==> src/rtl/processor_defines.sv <==
// ---------------------------------------------------------------------------
// processor_defines
//   Definitions shared by the fetch, decode and jump stages: address and
//   instruction widths, the default reset PC, the fetch FSM state encoding
//   and the instruction-buffer entry layout.
// ---------------------------------------------------------------------------
package processor_defines;

   localparam int unsigned ADDR_W = 32;
   localparam int unsigned INST_W = 32;

   localparam logic [ADDR_W-1:0] RESET_PC_DEFAULT = 32'h0000_0000;

   // RUN: nothing outstanding; WAIT: one request outstanding, response kept;
   // WAIT_DROP: one request outstanding, response will be thrown away.
   typedef enum logic [1:0] {
      ST_RUN       = 2'd0,
      ST_WAIT      = 2'd1,
      ST_WAIT_DROP = 2'd2
   } fetch_state_e;

   typedef struct packed {
      logic [ADDR_W-1:0] pc;
      logic [INST_W-1:0] inst;
   } fetch_entry_t;

   // Instructions are word aligned; the low two address bits are ignored.
   function automatic logic [ADDR_W-1:0] align_word(input logic [ADDR_W-1:0] addr);
      return {addr[ADDR_W-1:2], 2'b00};
   endfunction

endpackage

==> src/rtl/fetch_buffer.sv <==
// ---------------------------------------------------------------------------
// fetch_buffer
//   Two-entry FIFO holding fetched {pc, instruction} pairs for decode.
//   Ports:
//     i_clk, i_rst    clock, synchronous active-low reset
//     push/push_entry write one entry (ignored when full without a pop)
//     pop             remove head entry (ignored when empty)
//     flush           empty the FIFO; overrides push and pop
//     head_entry      oldest entry
//     count           number of valid entries (0..2)
// ---------------------------------------------------------------------------
module fetch_buffer
   import processor_defines::*;
#(
   parameter int unsigned DEPTH = 2
)
(
   input  logic         i_clk,
   input  logic         i_rst,
   input  logic         push,
   input  fetch_entry_t push_entry,
   input  logic         pop,
   input  logic         flush,
   output fetch_entry_t head_entry,
   output logic [1:0]   count
);

   localparam logic [1:0] FULL = 2'(DEPTH);

   fetch_entry_t mem_q [2];
   fetch_entry_t mem_d [2];
   logic         wr_ptr_q, wr_ptr_d;
   logic         rd_ptr_q, rd_ptr_d;
   logic [1:0]   count_q, count_d;
   logic         do_push, do_pop;

   always_comb begin
      do_pop   = pop & (count_q != 2'd0) & ~flush;
      do_push  = push & ((count_q != FULL) | do_pop) & ~flush;
      mem_d    = mem_q;
      wr_ptr_d = wr_ptr_q;
      rd_ptr_d = rd_ptr_q;
      count_d  = count_q;
      if (flush) begin
         wr_ptr_d = 1'b0;
         rd_ptr_d = 1'b0;
         count_d  = 2'd0;
      end else begin
         // With two entries a one-bit pointer simply toggles on each access.
         if (do_push) begin
            mem_d[wr_ptr_q] = push_entry;
            wr_ptr_d        = ~wr_ptr_q;
         end
         if (do_pop) begin
            rd_ptr_d = ~rd_ptr_q;
         end
         case ({do_push, do_pop})
            2'b10:   count_d = count_q + 2'd1;
            2'b01:   count_d = count_q - 2'd1;
            default: count_d = count_q;
         endcase
      end
   end

   always_ff @(posedge i_clk) begin
      if (!i_rst) begin
         wr_ptr_q <= 1'b0;
         rd_ptr_q <= 1'b0;
         count_q  <= 2'd0;
      end else begin
         wr_ptr_q <= wr_ptr_d;
         rd_ptr_q <= rd_ptr_d;
         count_q  <= count_d;
      end
   end

   // Payload storage carries no reset; validity is tracked by count_q.
   always_ff @(posedge i_clk) begin
      mem_q <= mem_d;
   end

   assign head_entry = mem_q[rd_ptr_q];
   assign count      = count_q;

endmodule

==> src/rtl/fetch_unit.sv <==
// ---------------------------------------------------------------------------
// fetch_unit
//   Instruction fetch: issues word fetches to instruction memory, keeps at
//   most one request outstanding, buffers returned words in a 2-entry FIFO
//   and hands them to decode. A redirect flushes the buffer, reloads the PC
//   and discards any response still in flight.
//   Ports:
//     i_clk, i_rst                      clock, synchronous active-low reset
//     redirect_valid, redirect_pc       PC redirect from jump/branch stage
//     imem_req_valid/addr/ready         fetch request handshake
//     imem_resp_valid/data              fetch response (no backpressure)
//     inst_valid/data/pc, inst_ready    instruction handshake toward decode
//     misalign_err                      one-cycle pulse after a redirect
//                                       whose target has nonzero bits [1:0]
// ---------------------------------------------------------------------------
module fetch_unit
   import processor_defines::*;
#(
   parameter logic [31:0] RESET_PC  = RESET_PC_DEFAULT,
   parameter int unsigned BUF_DEPTH = 2
)
(
   input  logic        i_clk,
   input  logic        i_rst,
   input  logic        redirect_valid,
   input  logic [31:0] redirect_pc,
   output logic        imem_req_valid,
   output logic [31:0] imem_req_addr,
   input  logic        imem_req_ready,
   input  logic        imem_resp_valid,
   input  logic [31:0] imem_resp_data,
   output logic        inst_valid,
   output logic [31:0] inst_data,
   output logic [31:0] inst_pc,
   input  logic        inst_ready,
   output logic        misalign_err
);

   fetch_state_e state_q, state_d;
   logic [31:0]  pc_q, pc_d;
   logic [31:0]  out_pc_q, out_pc_d;
   logic         misalign_q, misalign_d;

   logic [1:0]   buf_count;
   logic         req_fire, pop, push;
   fetch_entry_t push_entry, head_entry;

   // Outputs are gated with i_rst so nothing is offered while reset is held.
   // imem_req_* depend only on registered state and the redirect input,
   // never on the memory response.
   assign imem_req_valid = i_rst & (state_q == ST_RUN) &
                           (buf_count < 2'(BUF_DEPTH)) & ~redirect_valid;
   assign imem_req_addr  = pc_q;
   assign inst_valid     = i_rst & (buf_count != 2'd0) & ~redirect_valid;
   assign inst_data      = head_entry.inst;
   assign inst_pc        = head_entry.pc;
   assign misalign_err   = misalign_q;

   assign req_fire   = imem_req_valid & imem_req_ready;
   assign pop        = inst_valid & inst_ready;
   assign push       = (state_q == ST_WAIT) & imem_resp_valid & ~redirect_valid;
   assign push_entry = {out_pc_q, imem_resp_data};

   always_comb begin
      state_d    = state_q;
      pc_d       = pc_q;
      out_pc_d   = out_pc_q;
      misalign_d = redirect_valid & (redirect_pc[1:0] != 2'b00);
      if (redirect_valid) begin
         pc_d = align_word(redirect_pc);
         case (state_q)
            // A response landing in the redirect cycle is consumed and
            // dropped; otherwise the in-flight one must still be absorbed.
            ST_WAIT, ST_WAIT_DROP: state_d = imem_resp_valid ? ST_RUN : ST_WAIT_DROP;
            default:               state_d = ST_RUN;
         endcase
      end else begin
         case (state_q)
            ST_RUN: begin
               if (req_fire) begin
                  pc_d     = pc_q + 32'd4;
                  out_pc_d = pc_q;
                  state_d  = ST_WAIT;
               end
            end
            ST_WAIT, ST_WAIT_DROP: begin
               if (imem_resp_valid) begin
                  state_d = ST_RUN;
               end
            end
            default: state_d = ST_RUN;
         endcase
      end
   end

   always_ff @(posedge i_clk) begin
      if (!i_rst) begin
         state_q    <= ST_RUN;
         pc_q       <= RESET_PC;
         out_pc_q   <= RESET_PC;
         misalign_q <= 1'b0;
      end else begin
         state_q    <= state_d;
         pc_q       <= pc_d;
         out_pc_q   <= out_pc_d;
         misalign_q <= misalign_d;
      end
   end

   fetch_buffer #(
      .DEPTH (BUF_DEPTH)
   ) u_buffer (
      .i_clk      (i_clk),
      .i_rst      (i_rst),
      .push       (push),
      .push_entry (push_entry),
      .pop        (pop),
      .flush      (redirect_valid),
      .head_entry (head_entry),
      .count      (buf_count)
   );

endmodule

==> config.mk <==
export PLATFORM = asap7
export DESIGN_NAME = fetch_unit
export DESIGN_NICKNAME = d
export VERILOG_FILES = /design/src/rtl/processor_defines.sv /design/src/rtl/fetch_buffer.sv /design/src/rtl/fetch_unit.sv
export SDC_FILE = /design/constraint.sdc
export NUM_CORES = 1
export LEC_CHECK = 0
export ABC_AREA = 1
export BUFFER_PORTS_ARGS = -buffer_cell BUFx2_ASAP7_75t_R
export CORE_MARGIN = 2
export CORE_UTILIZATION = 30
export CORNER = WC
export DETAILED_ROUTE_END_ITERATION = 10
export PLACE_DENSITY_LB_ADDON = 0.08
export RECOVER_POWER = 100
export REMOVE_ABC_BUFFERS = 1
export SYNTH_ARGS = -nofsm -noshare
export SYNTH_HDL_FRONTEND = slang
export SYNTH_SLANG_ARGS = --single-unit
==> constraint.sdc <==
# times in ps, capacitances in fF
create_clock -name i_clk -period 1240 [get_ports i_clk]
set_input_delay 310 -clock i_clk [delete_from_list [all_inputs] [get_ports i_clk]]
set_output_delay 310 -clock i_clk [all_outputs]
set_load 1 [all_outputs]
==> asap7_excerpts/config.mk <==
# From asap7/config.mk (excerpt)
# A value set with ?= is a default, which the design's own settings replace.
export DONT_USE_CELLS          = *x1p*_ASAP7* *xp*_ASAP7*
export DONT_USE_CELLS          += SDF* ICG*
export IO_PLACER_H             ?= M4
export IO_PLACER_V             ?= M5
export PLACE_DENSITY ?= 0.60
export MIN_ROUTING_LAYER       ?= M2
export MIN_CLK_ROUTING_LAYER   ?= M4
export MAX_ROUTING_LAYER       ?= M7
==> asap7_excerpts/tech.lef <==
# From asap7/lef/asap7_tech_1x_201209.lef (excerpt)
LAYER M1
  TYPE ROUTING ;
  DIRECTION VERTICAL ;
  PITCH 0.036 ;
  WIDTH 0.018 ;
END M1
LAYER M2
  TYPE ROUTING ;
  DIRECTION HORIZONTAL ;
  WIDTH 0.018 ;
  PITCH 0.045 0.036 ;
END M2
LAYER M3
  TYPE ROUTING ;
  DIRECTION VERTICAL ;
  PITCH 0.036 ;
  WIDTH 0.018 ;
END M3
LAYER M4
  TYPE ROUTING ;
  DIRECTION HORIZONTAL ;
  PITCH 0.048 ;
  WIDTH 0.024 ;
END M4
LAYER M5
  TYPE ROUTING ;
  DIRECTION VERTICAL ;
  PITCH 0.048 ;
  WIDTH 0.024 ;
END M5
LAYER M6
  TYPE ROUTING ;
  DIRECTION HORIZONTAL ;
  PITCH 0.064 ;
  WIDTH 0.032 ;
END M6
LAYER M7
  TYPE ROUTING ;
  DIRECTION VERTICAL ;
  PITCH 0.064 ;
  WIDTH 0.032 ;
  TYPE ROUTING ;
  DIRECTION VERTICAL ;
END M7
# From asap7/lef/asap7sc7p5t_28_R_1x_220121a.lef (excerpt)
SITE asap7sc7p5t
  CLASS CORE ;
  SIZE 0.054 BY 0.270 ;
END asap7sc7p5t
==> asap7_excerpts/setRC.tcl <==
# From asap7/setRC.tcl (excerpt)
# kohm/um and fF/um, for estimates until the routed wires are extracted.
set_layer_rc -layer M2 -resistance 4.62311E-02 -capacitance 1.84542E-01
set_layer_rc -layer M3 -resistance 3.63251E-02 -capacitance 1.53955E-01
set_layer_rc -layer M4 -resistance 2.03083E-02 -capacitance 1.89434E-01
set_layer_rc -layer M5 -resistance 1.93005E-02 -capacitance 1.71593E-01
set_layer_rc -layer M6 -resistance 1.18619E-02 -capacitance 1.76146E-01
set_layer_rc -layer M7 -resistance 1.25311E-02 -capacitance 1.47030E-01
set_wire_rc -signal -resistance 3.23151E-02 -capacitance 1.73323E-01
set_wire_rc -clock -resistance 5.13971E-02 -capacitance 1.44549E-01
==> asap7_excerpts/cells.lib <==
/* An excerpt, not the whole library; the values are those that the flow read. Cells: for some kinds
   of gate, the type with the most instances after synthesis of run 1. Some cells of the worst setup
   path after synthesis of run 1 are included. Delay tables are given for some arcs of that path,
   cut to the rows and columns near its slews and loads. Further tables are examples, with their
   first few index points only. All files have the units and conditions of the first. Everything
   else is left out. */
/* asap7/lib/NLDM/asap7sc7p5t_AO_RVT_SS_nldm_211120.lib.gz */
library (asap7sc7p5t_AO_RVT_SS_nldm_211120) {
  delay_model : table_lookup;
  capacitive_load_unit (1,ff);
  leakage_power_unit : "1pW";
  time_unit : "1ps";
  voltage_unit : "1V";
  input_threshold_pct_fall : 50;
  input_threshold_pct_rise : 50;
  nom_temperature : 100;
  nom_voltage : 0.63;
  output_threshold_pct_fall : 50;
  output_threshold_pct_rise : 50;
  slew_lower_threshold_pct_fall : 10;
  slew_lower_threshold_pct_rise : 10;
  slew_upper_threshold_pct_fall : 90;
  slew_upper_threshold_pct_rise : 90;
  operating_conditions (PVT_0P63V_100C) {
    process : 1;
    temperature : 100;
    voltage : 0.63;
  }
  cell (AOI21x1_ASAP7_75t_R) {
    area : 0.11664;
    leakage_power () {
      value : 1808.77;
    }
    pin (Y) {
      direction : output;
      function : "(!A1 * !B) + (!A2 * !B)";
    }
    pin (A1) {
      direction : input;
      capacitance : 1.02945;
      rise_capacitance : 1.02081;
      fall_capacitance : 1.02945;
    }
    pin (A2) {
      direction : input;
      capacitance : 0.885352;
      rise_capacitance : 0.885352;
      fall_capacitance : 0.883103;
    }
    pin (B) {
      direction : input;
      capacitance : 1.06635;
      rise_capacitance : 1.06635;
      fall_capacitance : 1.06424;
    }
  }
}
/* asap7/lib/NLDM/asap7sc7p5t_INVBUF_RVT_SS_nldm_220122.lib.gz */
library (asap7sc7p5t_INVBUF_RVT_SS_nldm_211120) {
  lu_table_template (delay_template_7x7_x1) {
    variable_1 : input_net_transition;
    variable_2 : total_output_net_capacitance;
  }
  cell (INVx1_ASAP7_75t_R) {
    area : 0.04374;
    leakage_power () {
      value : 707.158;
    }
    pin (Y) {
      direction : output;
      function : "!A";
    }
    pin (A) {
      direction : input;
      capacitance : 0.578766;
      rise_capacitance : 0.578766;
      fall_capacitance : 0.578112;
    }
  }
  cell (INVx2_ASAP7_75t_R) {
    area : 0.05832;
    pin (Y) {
      direction : output;
      function : "!A";
      timing () {
        related_pin : "A";
        timing_sense : negative_unate;
        timing_type : combinational;
        cell_fall (delay_template_7x7_x1) {
          index_1 ("5, 10, 20");
          index_2 ("2.88, 5.76");
          values ( \
            "11.1772, 18.1694", \
            "13.0007, 20.0403", \
            "16.7959, 23.8112" \
          );
        }
      }
    }
    pin (A) {
      direction : input;
      capacitance : 1.10936;
      rise_capacitance : 1.10936;
      fall_capacitance : 1.10765;
    }
  }
}
/* asap7/lib/NLDM/asap7sc7p5t_SEQ_RVT_SS_nldm_220123.lib */
library (asap7sc7p5t_SEQ_RVT_SS_nldm_220123) {
  power_lut_template (passive_power_template_7x1) {
    variable_1 : input_transition_time;
  }
  cell (DFFHQNx1_ASAP7_75t_R) {
    area : 0.2916;
    leakage_power () {
      value : 3148.24;
    }
    pin (QN) {
      direction : output;
      function : "IQN";
    }
    pin (CLK) {
      direction : input;
      capacitance : 0.446638;
      rise_capacitance : 0.446567;
      fall_capacitance : 0.446638;
      internal_power () {
        when : "(!D * !QN)";
        fall_power (passive_power_template_7x1) {
          index_1 ("5, 10, 20");
          values ( \
            "0.451302, 0.449199, 0.445102" \
          );
        }
      }
    }
    pin (D) {
      direction : input;
      capacitance : 0.524726;
      rise_capacitance : 0.524726;
      fall_capacitance : 0.518657;
    }
    ff (IQN,IQNN) {
      clocked_on : "CLK";
      next_state : "!D";
    }
  }
}
/* asap7/lib/NLDM/asap7sc7p5t_SIMPLE_RVT_SS_nldm_211120.lib.gz */
library (asap7sc7p5t_SIMPLE_RVT_SS_nldm_211120) {
  lu_table_template (delay_template_7x7_x1) {
    variable_1 : input_net_transition;
    variable_2 : total_output_net_capacitance;
  }
  power_lut_template (power_template_7x7_x1) {
    variable_1 : input_transition_time;
    variable_2 : total_output_net_capacitance;
  }
  cell (NAND2x1_ASAP7_75t_R) {
    area : 0.08748;
    leakage_power () {
      value : 1019.9;
    }
    pin (Y) {
      direction : output;
      function : "(!A) + (!B)";
    }
    pin (A) {
      direction : input;
      capacitance : 0.924899;
      rise_capacitance : 0.924899;
      fall_capacitance : 0.89242;
    }
    pin (B) {
      direction : input;
      capacitance : 0.924444;
      rise_capacitance : 0.924352;
      fall_capacitance : 0.924444;
    }
  }
  cell (NAND2x2_ASAP7_75t_R) {
    area : 0.1458;
    pin (Y) {
      direction : output;
      function : "(!A) + (!B)";
      timing () {
        related_pin : "B";
        timing_sense : negative_unate;
        timing_type : combinational;
        cell_rise (delay_template_7x7_x1) {
          index_1 ("20, 40");
          index_2 ("2.88, 5.76, 11.52, 23.04");
          values ( \
            "22.496, 32.0957, 50.7864, 87.796", \
            "29.5775, 39.4848, 58.0699, 95.0399" \
          );
        }
      }
    }
    pin (A) {
      direction : input;
      capacitance : 1.79122;
      rise_capacitance : 1.79122;
      fall_capacitance : 1.73033;
    }
    pin (B) {
      direction : input;
      capacitance : 1.91095;
      rise_capacitance : 1.91095;
      fall_capacitance : 1.90864;
    }
  }
  cell (NOR2x1_ASAP7_75t_R) {
    area : 0.08748;
    leakage_power () {
      value : 1352.53;
    }
    pin (Y) {
      direction : output;
      function : "(!A * !B)";
      internal_power () {
        related_pin : "B";
        rise_power (power_template_7x7_x1) {
          index_1 ("5, 10, 20");
          index_2 ("0.72, 1.44, 2.88");
          values ( \
            "0.179063, 0.181669, 0.1831", \
            "0.174262, 0.177388, 0.180003", \
            "0.170389, 0.172932, 0.176836" \
          );
        }
      }
    }
    pin (A) {
      direction : input;
      capacitance : 0.940205;
      rise_capacitance : 0.913092;
      fall_capacitance : 0.940205;
    }
    pin (B) {
      direction : input;
      capacitance : 0.955654;
      rise_capacitance : 0.955654;
      fall_capacitance : 0.953931;
    }
  }
  cell (NOR2x2_ASAP7_75t_R) {
    area : 0.1458;
    pin (Y) {
      direction : output;
      function : "(!A * !B)";
      timing () {
        related_pin : "A";
        timing_sense : negative_unate;
        timing_type : combinational;
        cell_fall (delay_template_7x7_x1) {
          index_1 ("40, 80");
          index_2 ("2.88, 5.76, 11.52");
          values ( \
            "28.217, 35.8655, 49.7861", \
            "38.6908, 49.063, 65.4783" \
          );
        }
      }
    }
    pin (A) {
      direction : input;
      capacitance : 1.81013;
      rise_capacitance : 1.75854;
      fall_capacitance : 1.81013;
    }
    pin (B) {
      direction : input;
      capacitance : 1.92722;
      rise_capacitance : 1.92722;
      fall_capacitance : 1.9247;
    }
  }
}
=== Use of the excerpt's cells after synthesis of run 1 ===
{| class="wikitable"
|+ Instances and area
! cell type !! number !! total area (sq um)
|-
| NOR2x1 || 197 || 17.234
|-
| DFFHQNx1 || 191 || 55.696
|-
| INVx1 || 121 || 5.293
|-
| AOI21x1 || 119 || 13.880
|-
| NAND2x1 || 112 || 9.798
|-
| NAND2x2 || 5 || 0.729
|-
| NOR2x2 || 2 || 0.292
|-
| INVx2 || 1 || 0.058
|-
| other types (19) || 360 || 36.742
|-
| total || 1108 || 139.720
|}

=== Slew, load and delay along the worst setup path after synthesis of run 1 ===
Ideal clock, no wire load.

* Kind: in2out
* Arrival at the input port: 310.0 ps

{| class="wikitable"
|+ Arc by arc
! cell type !! pins !! edge in and out !! slew at the input (ps) !! output load (fF) !! arc delay (ps) !! output arrival (ps)
|-
| INVx2 || A -> Y || rise -> fall || 0.0 || 5.15 || 14.8 || 324.8
|-
| NAND2x2 || B -> Y || fall -> rise || 27.1 || 7.20 || 39.4 || 364.2
|-
| NOR2x2 || A -> Y || rise -> fall || 61.6 || 4.84 || 40.1 || 404.3
|}

* Arrival: 404.3 ps
* Data required time: 930.0 ps
* Path slack: 525.7 ps

==> results of run 1 <==
-- registers in the layout, indices dropped and copies added (netlist names) --
register / flops
u_buffer.wr_ptr_q: 1
u_buffer.mem_q: 124
state_q: 2
misalign_err: 1
u_buffer.rd_ptr_q: 1
u_buffer.count: 2
out_pc_q: 30
imem_req_addr: 30
-- area by class of cell --
cell class / count / share of cell area, %
clock buffer: 23 / 4.93
multi-input combinational: 709 / 44.5
tap: 158 / 2.86
clock inverter: 9 / 1.12
tie: 4 / 0.109
inverter: 122 / 3.34
timing repair buffer: 186 / 8.49
sequential: 191 / 34.6
-- worst max-delay path: stages --
cell and delay (ps):
BUFx2 73, INVx1 63, NAND2x1 77, NOR2x2 35, NAND2x1 55, AOI21x1 97
NAND2x1 159, BUFx2 139, NOR2x1 46, AOI21x1 24
-- layout by cell type, fill, tap and decap left out, types with 5 or more instances in the layout --
master    instances
OR3x1             6
AOI21x1         119
NAND2x1         116
NOR2x1          198
AND2x2            5
DFFHQNx1        191
BUFx2           183
NAND3x1          20
INVx1           120
XOR2x2            6
OA211x2          13
OA21x2            5
BUFx24            6
AOI22x1          17
AO21x1          113
OAI21x1          74
BUFx16f          16
-- synthesized netlist by cell type, types with 2 or more instances --
| master | count | share of area (%) |
|---|---|---|
| AOI22x1 | 17 | 1.8 |
| AOI21x1 | 119 | 9.9 |
| OR3x1 | 6 | 0.38 |
| NOR2x1 | 197 | 12 |
| NOR3x1 | 4 | 0.46 |
| XOR2x2 | 6 | 0.69 |
| BUFx2 | 65 | 3.4 |
| AND3x1 | 4 | 0.25 |
| OAI21x1 | 74 | 6.2 |
| BUFx3 | 13 | 0.81 |
| AND4x1 | 4 | 0.29 |
| AO21x1 | 113 | 7.1 |
| NAND2x2 | 5 | 0.52 |
| OA211x2 | 13 | 1.1 |
| DFFHQNx1 | 191 | 40 |
| AND2x2 | 5 | 0.31 |
| OA21x2 | 5 | 0.37 |
| NAND3x1 | 20 | 2.3 |
| BUFx4f | 7 | 0.58 |
| INVx1 | 121 | 3.8 |
| NOR2x2 | 2 | 0.21 |
| NAND2x1 | 112 | 7.0 |
-- power groups by stage --
stage	clock, uW	sequential (uW)	combinational, uW
2_1_floorplan	0	172	30.9
3_3_place_gp	0	173	48.6
3_5_place_dp	0	173	48.7
4_1_cts	184	169	48.8
5_1_grt	188	169	51.0
6_report	180	168	47.2
-- per-layer routing --
layer | up-vias | part of all wire, %
M1 | 3787 | -
M2 | 4921 | 44
M3 | 342 | 45
M4 | 97 | 7.6
M5 | 0 | 3.5
M6 | 0 | 0
M7 | - | 0
-- final timing paths --
kind	from	end	slack [ps]	cells past startpoint
setup / recovery	redirect_valid	u_buffer.mem_q[10]	222	10
hold / removal	u_buffer.mem_q[66]	u_buffer.mem_q[66]	77	1
setup reg to reg	u_buffer.count[1]	u_buffer.mem_q[10]	487	8
hold reg to reg	u_buffer.mem_q[66]	u_buffer.mem_q[66]	77	1
-- metrics by stage --
stage | utilization (%) | power [uW] | cell area, um^2
after global placement | 33.1 | 222 | 152
final | 35.1 | 396 | 161
after detailed placement | 33.1 | 222 | 152
after global routing | 35.1 | 408 | 161
after floorplan | - | 203 | 133
after CTS | 35.2 | 401 | 161
-- logic make-up after synthesis --
logic type | after synthesis
buf+inv | 207
xor+xnor | 7
flops | 191
other cells | 1
simple gates | 359
compound gates | 343
==> results.md, run 1 <==
- Type of the most critical hold path: register to register
- Row cnt: 79
- RSZ-0062 raised after global routing: no
- Filler Cell Count: 2333
- Final Skew: 9.64 ps
- # placed instances: 1370
- Clock power share: 45.5%
- Max cap viols: 0
- Die X: 25.6 um
- Seq/Total Area, Yosys: 39.9%
- Drt first pass iters: 3
- Inserted Diodes: 0
- Gate power share: 11.9%
- WP data required: 1320 ps
- PortBufs: 164
- # setup viols final: 0
- Initial Util: 30.5%
- FFs w/ async S/R, synth: 0%
- Vias: 9147
- Pleak: 2.02 uW
- GR peak layer: M2
- Minimum clock period: 1018 ps
- Post-synthesis adder-cell area fraction: 0%
- GRT overflow: 0
- Final WS setup: 222 ps
- Slew @ Worst Pin: 312 ps
- P_int: 297 uW
- CTS tree: done
- Crit Path Max Fanout: 21
- Status: completed
- Post-synthesis xor/xnor area fraction: 0.804%
- M3 WL: 1530 um
- Post-Syn Area: 140 um^2
- Max Slew Vio Count: 0
- Simple-Gate Fraction of Synth Area: 24.1%
- Clock latency at the later pin of the worst-skew pair: 118 ps
- Worst hold slack: 77.0 ps
- Synth Warn #: 1
- Wl on M2: 1470 um
- Top_reg_cell synth: DFFHQNx1
- Largest net degree at the start of global routing: 66
- Peak supply drop: 1.15 mV
- Cells after Synth: 1108
- Root Driver: BUFx8
- Routing usage on M4: 2.55%
- CTS max path bufs: 2
- GR Layer Usage M3: 11.9%
- Area grow syn2layout: 15.2%
- Synth cell types: 27
- Cts bufs inserted: 17
- Drt via density: 6.52
- Crit end category: register
- Die area: 654 um^2
- M2 Use GR: 14.3%
- Antenna-violating nets left: 0
- Core region area: 458 um^2
- Switch Pwr: 97.0 uW
- H-tree Lvls: 4
- # IOs: 169
- Sw Share: 24.5%
- Average routed wire per standard cell: 2.40 um
- Post-CTS Setup Repair Bufs: 0
- Fin. Hold Viols: 0
- Setup tns final: 0 ps
- Clock Sinks: 191
- Final Cycle Share: 82.1%
- Share of layout cells above drive strength 1: 20.3%
- Area of the multi-input gates: 71.6 um^2
- DRC viols: 0
- Register area: 55.7 um^2
- Compound-Gate Fraction of Synth Area: 26.6%
- DRT iter0 DRCs: 123
- WP data arrival: 1098 ps
- Pwr dens: 2460 mW/mm^2
- First-pass GRT wire length: 5020 um
- Post-CTS resize count: 0
- Critical path class: input pin to register
- Synthesized flop and latch total: 191
- Pre-CTS setup slack: 226 ps
- Die Y-Extent: 25.6 um
- Layout Nets: 1301
- Hold_buf cts: 0
- Reg power frac: 42.6%
- Worst setup SP type: input pin
- Vias in the first global route: 8560
- Max-Slew Margin vs Limit: 2.52%
- GP Congestion: 0.532
- FMAX: 983 MHz
- Fin cells: 1402
- GRT Total Usage: 6.25%
- Clock Pin Slew Worst Setup and Hold Paths: 22 ps
- WL final: 3370 um
- M4 Wirelength: 256 um
- Synthesized area per cell: 0.126 um^2
- DPL Wire Length: 2540 um
- Main combinational cell family by area after synthesis: compound AO/OA/AOI/OAI gates
Power figures use the tool's default switching activity.
==> run 2, diff against run 1 <==
==> constraint.sdc (replaced) <==
# times in ps, capacitances in fF
create_clock -name i_clk -period 850 [get_ports i_clk]
set_input_delay 212.5 -clock i_clk [delete_from_list [all_inputs] [get_ports i_clk]]
set_output_delay 212.5 -clock i_clk [all_outputs]
set_load 1 [all_outputs]
==> run 2 against run 1 <==
  * The flow now finishes with violations (slew limit)
  * Non-clock buffer count shrank 1
  * Final cell count is essentially flat
  * Final area shrank 0.88%
  * Hold slack gained 0.24 ps
  * First-iteration DRC count grew 8.1%
  * Sequential power grew 46%
  * Sequential cell count is the same
  * Count of clock-buffer cells in the layout grew 6
  * Critical path depth is the same
  * Core utilization shrank 0.31 points
  * Routed wire length shrank 0.71%
  * Global-route usage grew 0.089 points
  * Critical endpoint is now u_buffer.mem_q[24]
==> results.md, run 2 (synthesis gave the netlist of run 1 again) <==
- Status: complete, but fails checks
- Failing checks: slew limit
- Most flops, register: u_buffer.mem_q
- Critical path class: input pin to register
- Max-Slew Margin vs Limit: -47.2%
- Type of the most critical hold path: register to register
- Crit Path Max Fanout: 19
- Final Cycle Share: 90.0%
- WP data arrival: 848 ps
- GRT overflow: 0
- WL final: 3340 um
- Peak supply drop: 2.31 mV
- Inserted Diodes: 0
- Wl on M2: 1430 um
- Share of layout cells above drive strength 1: 20.3%
- Core region area: 458 um^2
- Final Cell Area: 159 um^2
- RSZ-0062 raised after global routing: no
- Drt first pass iters: 3
- Largest net degree at the start of global routing: 63
- Most frequent cells in the layout: NOR2x1, DFFHQNx1, BUFx2, INVx1, AOI21x1
- DPL Wire Length: 2550 um
- Cts bufs inserted: 17
- Crit end category: register
- Area grow syn2layout: 14.2%
- GRT Total Usage: 6.34%
- Worst setup SP type: input pin
- Clock Sinks: 191
- CP cell instances: BUFx2, INVx1, NAND2x1, NOR2x2, NAND2x1, AOI21x1, NAND2x1, BUFx5, NOR2x1, AOI21x1
- Clock Pin Slew Worst Setup and Hold Paths: 20 ps
- Minimum clock period: 765 ps
- CP max stage delay: 162 ps
- Crit path buf inv count: 3
- Hold_buf cts: 0
- First-pass GRT wire length: 5060 um
- Die Y-Extent: 25.6 um
- Max FFs per register: 124
- Max cap viols: 0
- Row cnt: 79
- Slew @ Worst Pin: 471 ps
- CP max-delay cell: NAND2x1
- M3 WL: 1500 um
- M4 Wirelength: 301 um
- # setup viols final: 0
- Root Driver: BUFx8
- Initial Util: 30.5%
- Cell mode on critical path: NAND2x1
- Clock latency at the later pin of the worst-skew pair: 119 ps
- Vias: 9052
- Setup tns final: 0 ps
- Average routed wire per standard cell: 2.39 um
- GP Congestion: 0.521
- Antenna-violating nets left: 0
- PortBufs: 164
- Layout Nets: 1300
- Fin. Hold Viols: 0
- FMAX: 1310 MHz
- Max Slew Vio Count: 63
- # IOs: 169
- DRT iter0 DRCs: 133
- Final Util: 34.8%
- Drt via density: 6.46
- Final Skew: 9.48 ps
- CP delay by family, top: simple AND/OR/NAND/NOR gates
- WP data required: 933 ps
- Pleak: 2.01 uW
- CTS max path bufs: 2
- Vias in the first global route: 8665
- Post-CTS Setup Repair Bufs: 0
- Pwr dens: 3460 mW/mm^2
- DRC viols: 0
- CTS tree: done
- H-tree Lvls: 4
- Die area: 654 um^2
- Placed cell area: 152 um^2
- Most common cell after layout, fill and taps aside: NOR2x1
- Post-CTS resize count: 0
- Die X: 25.6 um
-- run 2: cell types whose count changed in the layout (fill, tap and decap cells not counted), moves of 2 or more --
cell	before	now
BUFx4f	0	6
BUFx3	1	4
INVx5	4	1
CKINVDCx8	2	0
BUFx2	183	176
BUFx6f	0	5
BUFx24	6	3
CKINVDCx5p33	2	0
-- run 2: routing by layer --
| metal | share of wire [%] | vias to the layer above | global-route usage [%] |
|---|---|---|---|
| M7 | 0 | - | 0 |
| M6 | 0 | 0 | 0 |
| M5 | 3.1 | 0 | 1.70 |
| M4 | 9.0 | 104 | 3.49 |
| M3 | 45 | 329 | 11.7 |
| M2 | 43 | 4834 | 14.2 |
| M1 | - | 3785 | - |
-- run 2: cell type report --
class                      count  area, um^2
tap                          158        4.61
fill                        2329         299
inverter                     122        5.38
timing repair buffer         185        14.0
clock inverter                 3       0.292
multi-input combinational    709        71.6
tie                            4       0.175
clock buffer                  29        7.67
sequential                   191        55.7
-- run 2: worst paths after layout --
path | start | to | slack, ps | depth (start not counted)
worst max-delay path | redirect_valid | u_buffer.mem_q[24] | 85 | 10
worst min-delay path | u_buffer.mem_q[71] | u_buffer.mem_q[71] | 77 | 1
worst max register to register | u_buffer.count[1] | u_buffer.mem_q[24] | 165 | 8
worst min register to register | u_buffer.mem_q[71] | u_buffer.mem_q[71] | 77 | 1
-- run 2: stage by stage --
stage	hold WS [ps]	setup WS, ps	cells	power [uW]
CTS	78.4	103	1401	559
floorplan	75.6	-249	1026	295
finish	77.3	84.8	1401	551
global placement	77.3	102	1369	323
detailed placement	78.2	90.4	1369	323
global route	79.9	49.9	1401	571
-- run 2: worst reg2reg max path: stages, from the launching register on --
cell,delay (ps)
DFFHQNx1,117
AND2x2,50
NOR2x2,19
NAND2x1,53
AOI21x1,78
NAND2x1,165
BUFx5,117
NOR2x1,38
AOI21x1,21
-- run 2: power by group --
group | switching (uW) | internal, uW
clock | 86.5 | 150
combinational | 33.7 | 33.5
sequential | 12.3 | 233
total | 133 | 417
==> run 3, diff against run 2 <==
--- a/config.mk
+++ b/config.mk
@@ -16,4 +16,6 @@
 export REMOVE_ABC_BUFFERS = 1
 export SYNTH_ARGS = -nofsm -noshare
 export SYNTH_HDL_FRONTEND = slang
+export SYNTH_HIERARCHICAL = 1
+export SYNTH_MINIMUM_KEEP_SIZE = 0
 export SYNTH_SLANG_ARGS = --single-unit
==> run 3 against run 2 <==
  * The flow still finishes with violations (slew limit)
  * Sequential cell count increased by 4
  * Routed wire length is 8.6% higher
  * Final area grew 3.0%
  * Highest routed layer unchanged
==> results.md, run 3 <==
- Status: complete, but fails checks
- Failing checks: slew limit
- Post-CTS resize count: 0
- Crit Reg-Reg Startpoint: u_buffer/count[1]
- Layout Nets: 1400
- Drt first pass iters: 3
- Synth cell types: 30
- Fin. Hold Viols: 0
- Initial Util: 30.4%
- CTS tree: done
- Hold Path Depth: 1
- Peak supply drop: 2.42 mV
- M4 Wirelength: 249 um
- Most common cell in the synthesized netlist: INVx1
- Cells after Synth: 1205
- Most common cell after layout, fill and taps aside: INVx1
- Row cnt: 81
- Die X: 26.1 um
- Average routed wire per standard cell: 2.41 um
- Core region area: 482 um^2
- Antenna-violating nets left: 0
- Pwr dens: 3260 mW/mm^2
- CP max-delay cell: DFFHQNx3
- WL final: 3630 um
- Root Driver: BUFx8
- Fin cells: 1504
- Compound-Gate Fraction of Synth Area: 28.6%
- Worst R2R Setup Slack: 113 ps
- Top_reg_cell synth: DFFHQNx1
- Synth Warn #: 33
- DPL Wire Length: 2580 um
- Critical path class: register to output pin
- Synthesized area per cell: 0.122 um^2
- Crit end category: output pin
- Vias: 9762
- Final Util: 34.1%
- Drt via density: 6.49
- WP data required: 638 ps
- Worst setup SP type: register
- Most frequent cells in the layout: INVx1, DFFHQNx1, NOR2x1, BUFx2, AO21x1
- Share of layout cells above drive strength 1: 26.5%
- Final Skew: 9.60 ps
- Wl on M2: 1580 um
- Worst hold slack: 85.2 ps
- Post-CTS Setup Repair Bufs: 0
- Pleak: 2.15 uW
- CP delay by family, top: flip-flops
- # placed instances: 1473
- Final Cell Area: 164 um^2
- Vias in the first global route: 9245
- M3 WL: 1700 um
- # setup viols final: 0
- Worst R2R Path Depth: 9
- Seq/Total Area, Yosys: 38.8%
- Post-synthesis adder-cell area fraction: 0%
- Cts bufs inserted: 17
- Hold_buf cts: 0
- First-pass GRT wire length: 5400 um
- Top post-synthesis cells by count: INVx1, DFFHQNx1, NOR2x1, AO21x1, OAI21x1
- Post-Syn Area: 147 um^2
- DRT iter0 DRCs: 156
- FFs w/ async S/R, synth: 0%
- Max Slew Vio Count: 123
- DRC viols: 0
- Minimum clock period: 784 ps
- PortBufs: 166
- Final WS setup: 66.4 ps
- Area grow syn2layout: 12.1%
- Clock latency at the later pin of the worst-skew pair: 119 ps
- Synthesized flop and latch total: 195
- GP Congestion: 0.542
- CP max stage delay: 195 ps
- GRT overflow: 0
- H-tree Lvls: 4
- Pre-CTS setup slack: 128 ps
- Post-synthesis xor/xnor area fraction: 0.328%
- Die area: 681 um^2
- Hold EP: out_pc_q[23]
- Placed cell area: 157 um^2
- Most flops, register: u_buffer/mem_q
- CTS max path bufs: 2
- WP data arrival: 571 ps
- Type of the most critical hold path: register to register
- Die Y-Extent: 26.1 um
- GRT Total Usage: 6.49%
- Clock Pin Slew Worst Setup and Hold Paths: 22 ps
- # IOs: 169
- Crit path buf inv count: 2
- CP cell instances: BUFx3, NOR2x1, AO21x1, BUFx2
- Largest net degree at the start of global routing: 67
- Max cap viols: 0
- Inserted Diodes: 0
- Crit Path Max Fanout: 42
- Max-Slew Margin vs Limit: -40.7%
- Slew @ Worst Pin: 450 ps
- R2R Path End: u_buffer/mem_q[70]
- RSZ-0062 raised after global routing: no
- Synth top area cells: DFFHQNx1, NOR2x1, AO21x1, OAI21x1, INVx1
- Final Cycle Share: 92.2%
- Simple-Gate Fraction of Synth Area: 20.0%
- Min-delay src: out_pc_q[23]
- Synth area leader: DFFHQNx1
- Max FFs per register: 128
- Filler Cell Count: 2411
- Top cell type's share of synthesized area: 38.8%
- FMAX: 1280 MHz
- Main combinational cell family by area after synthesis: compound AO/OA/AOI/OAI gates
- Clock Sinks: 195
## run 3: layer usage
metal  GRT usage (%)  up-vias  share of wire (%)
M1                 -     4044                  -
M2              14.6     5258                 43
M3              12.8      354                 47
M4              2.95      106                6.9
M5              1.40        0                2.9
M6                 0        0                  0
M7                 0        -                  0
## run 3: per-stage QoR
stage          TNS, ps  power [uW]
2_1_floorplan   -44137         285
3_3_place_gp         0         309
3_5_place_dp         0         309
4_1_cts              0         543
5_1_grt              0         554
6_report             0         536
## run 3: power breakdown
part           switching (uW)  internal, uW  total, uW  leakage [uW]
Sequential               5.57           231        237         0.564
Combinational            31.6          30.3       63.4          1.42
Clock                    91.4           144        235         0.165
## run 3: worst max-delay path by stage
stage,startpoint,to,slack (ps),cells after the start
6_report,u_buffer/rd_ptr_q,inst_data[8],66,4
5_1_grt,u_buffer/rd_ptr_q,inst_data[8],31,4
4_1_cts,u_buffer/rd_ptr_q,inst_pc[21],73,4
3_5_place_dp,redirect_valid,u_buffer/mem_q[89],128,10
3_3_place_gp,redirect_valid,u_buffer/mem_q[70],136,10
2_1_floorplan,i_rst,u_buffer/mem_q[100],-351,9
## run 3: cell type report
| class | count | area [um^2] | share of cell area (%) |
|---|---|---|---|
| clock buffers | 24 | 7.07 | 4.31 |
| well taps | 162 | 4.72 | 2.88 |
| clock inverters | 7 | 0.656 | 0.400 |
| repair buffers | 184 | 13.6 | 8.27 |
| multi-input cells | 712 | 71.5 | 43.5 |
| inverters | 216 | 9.64 | 5.87 |
| tie cells | 4 | 0.175 | 0.107 |
| flip-flops and latches | 195 | 56.9 | 34.6 |
## run 3: kinds of logic (layout without fill, tap and decap cells)
logic type      Yosys count  after routing
other cells               1              4
compound gates          400            400
buf+inv                 297            431
xor+xnor                  3              3
flops                   195            195
simple gates            309            309
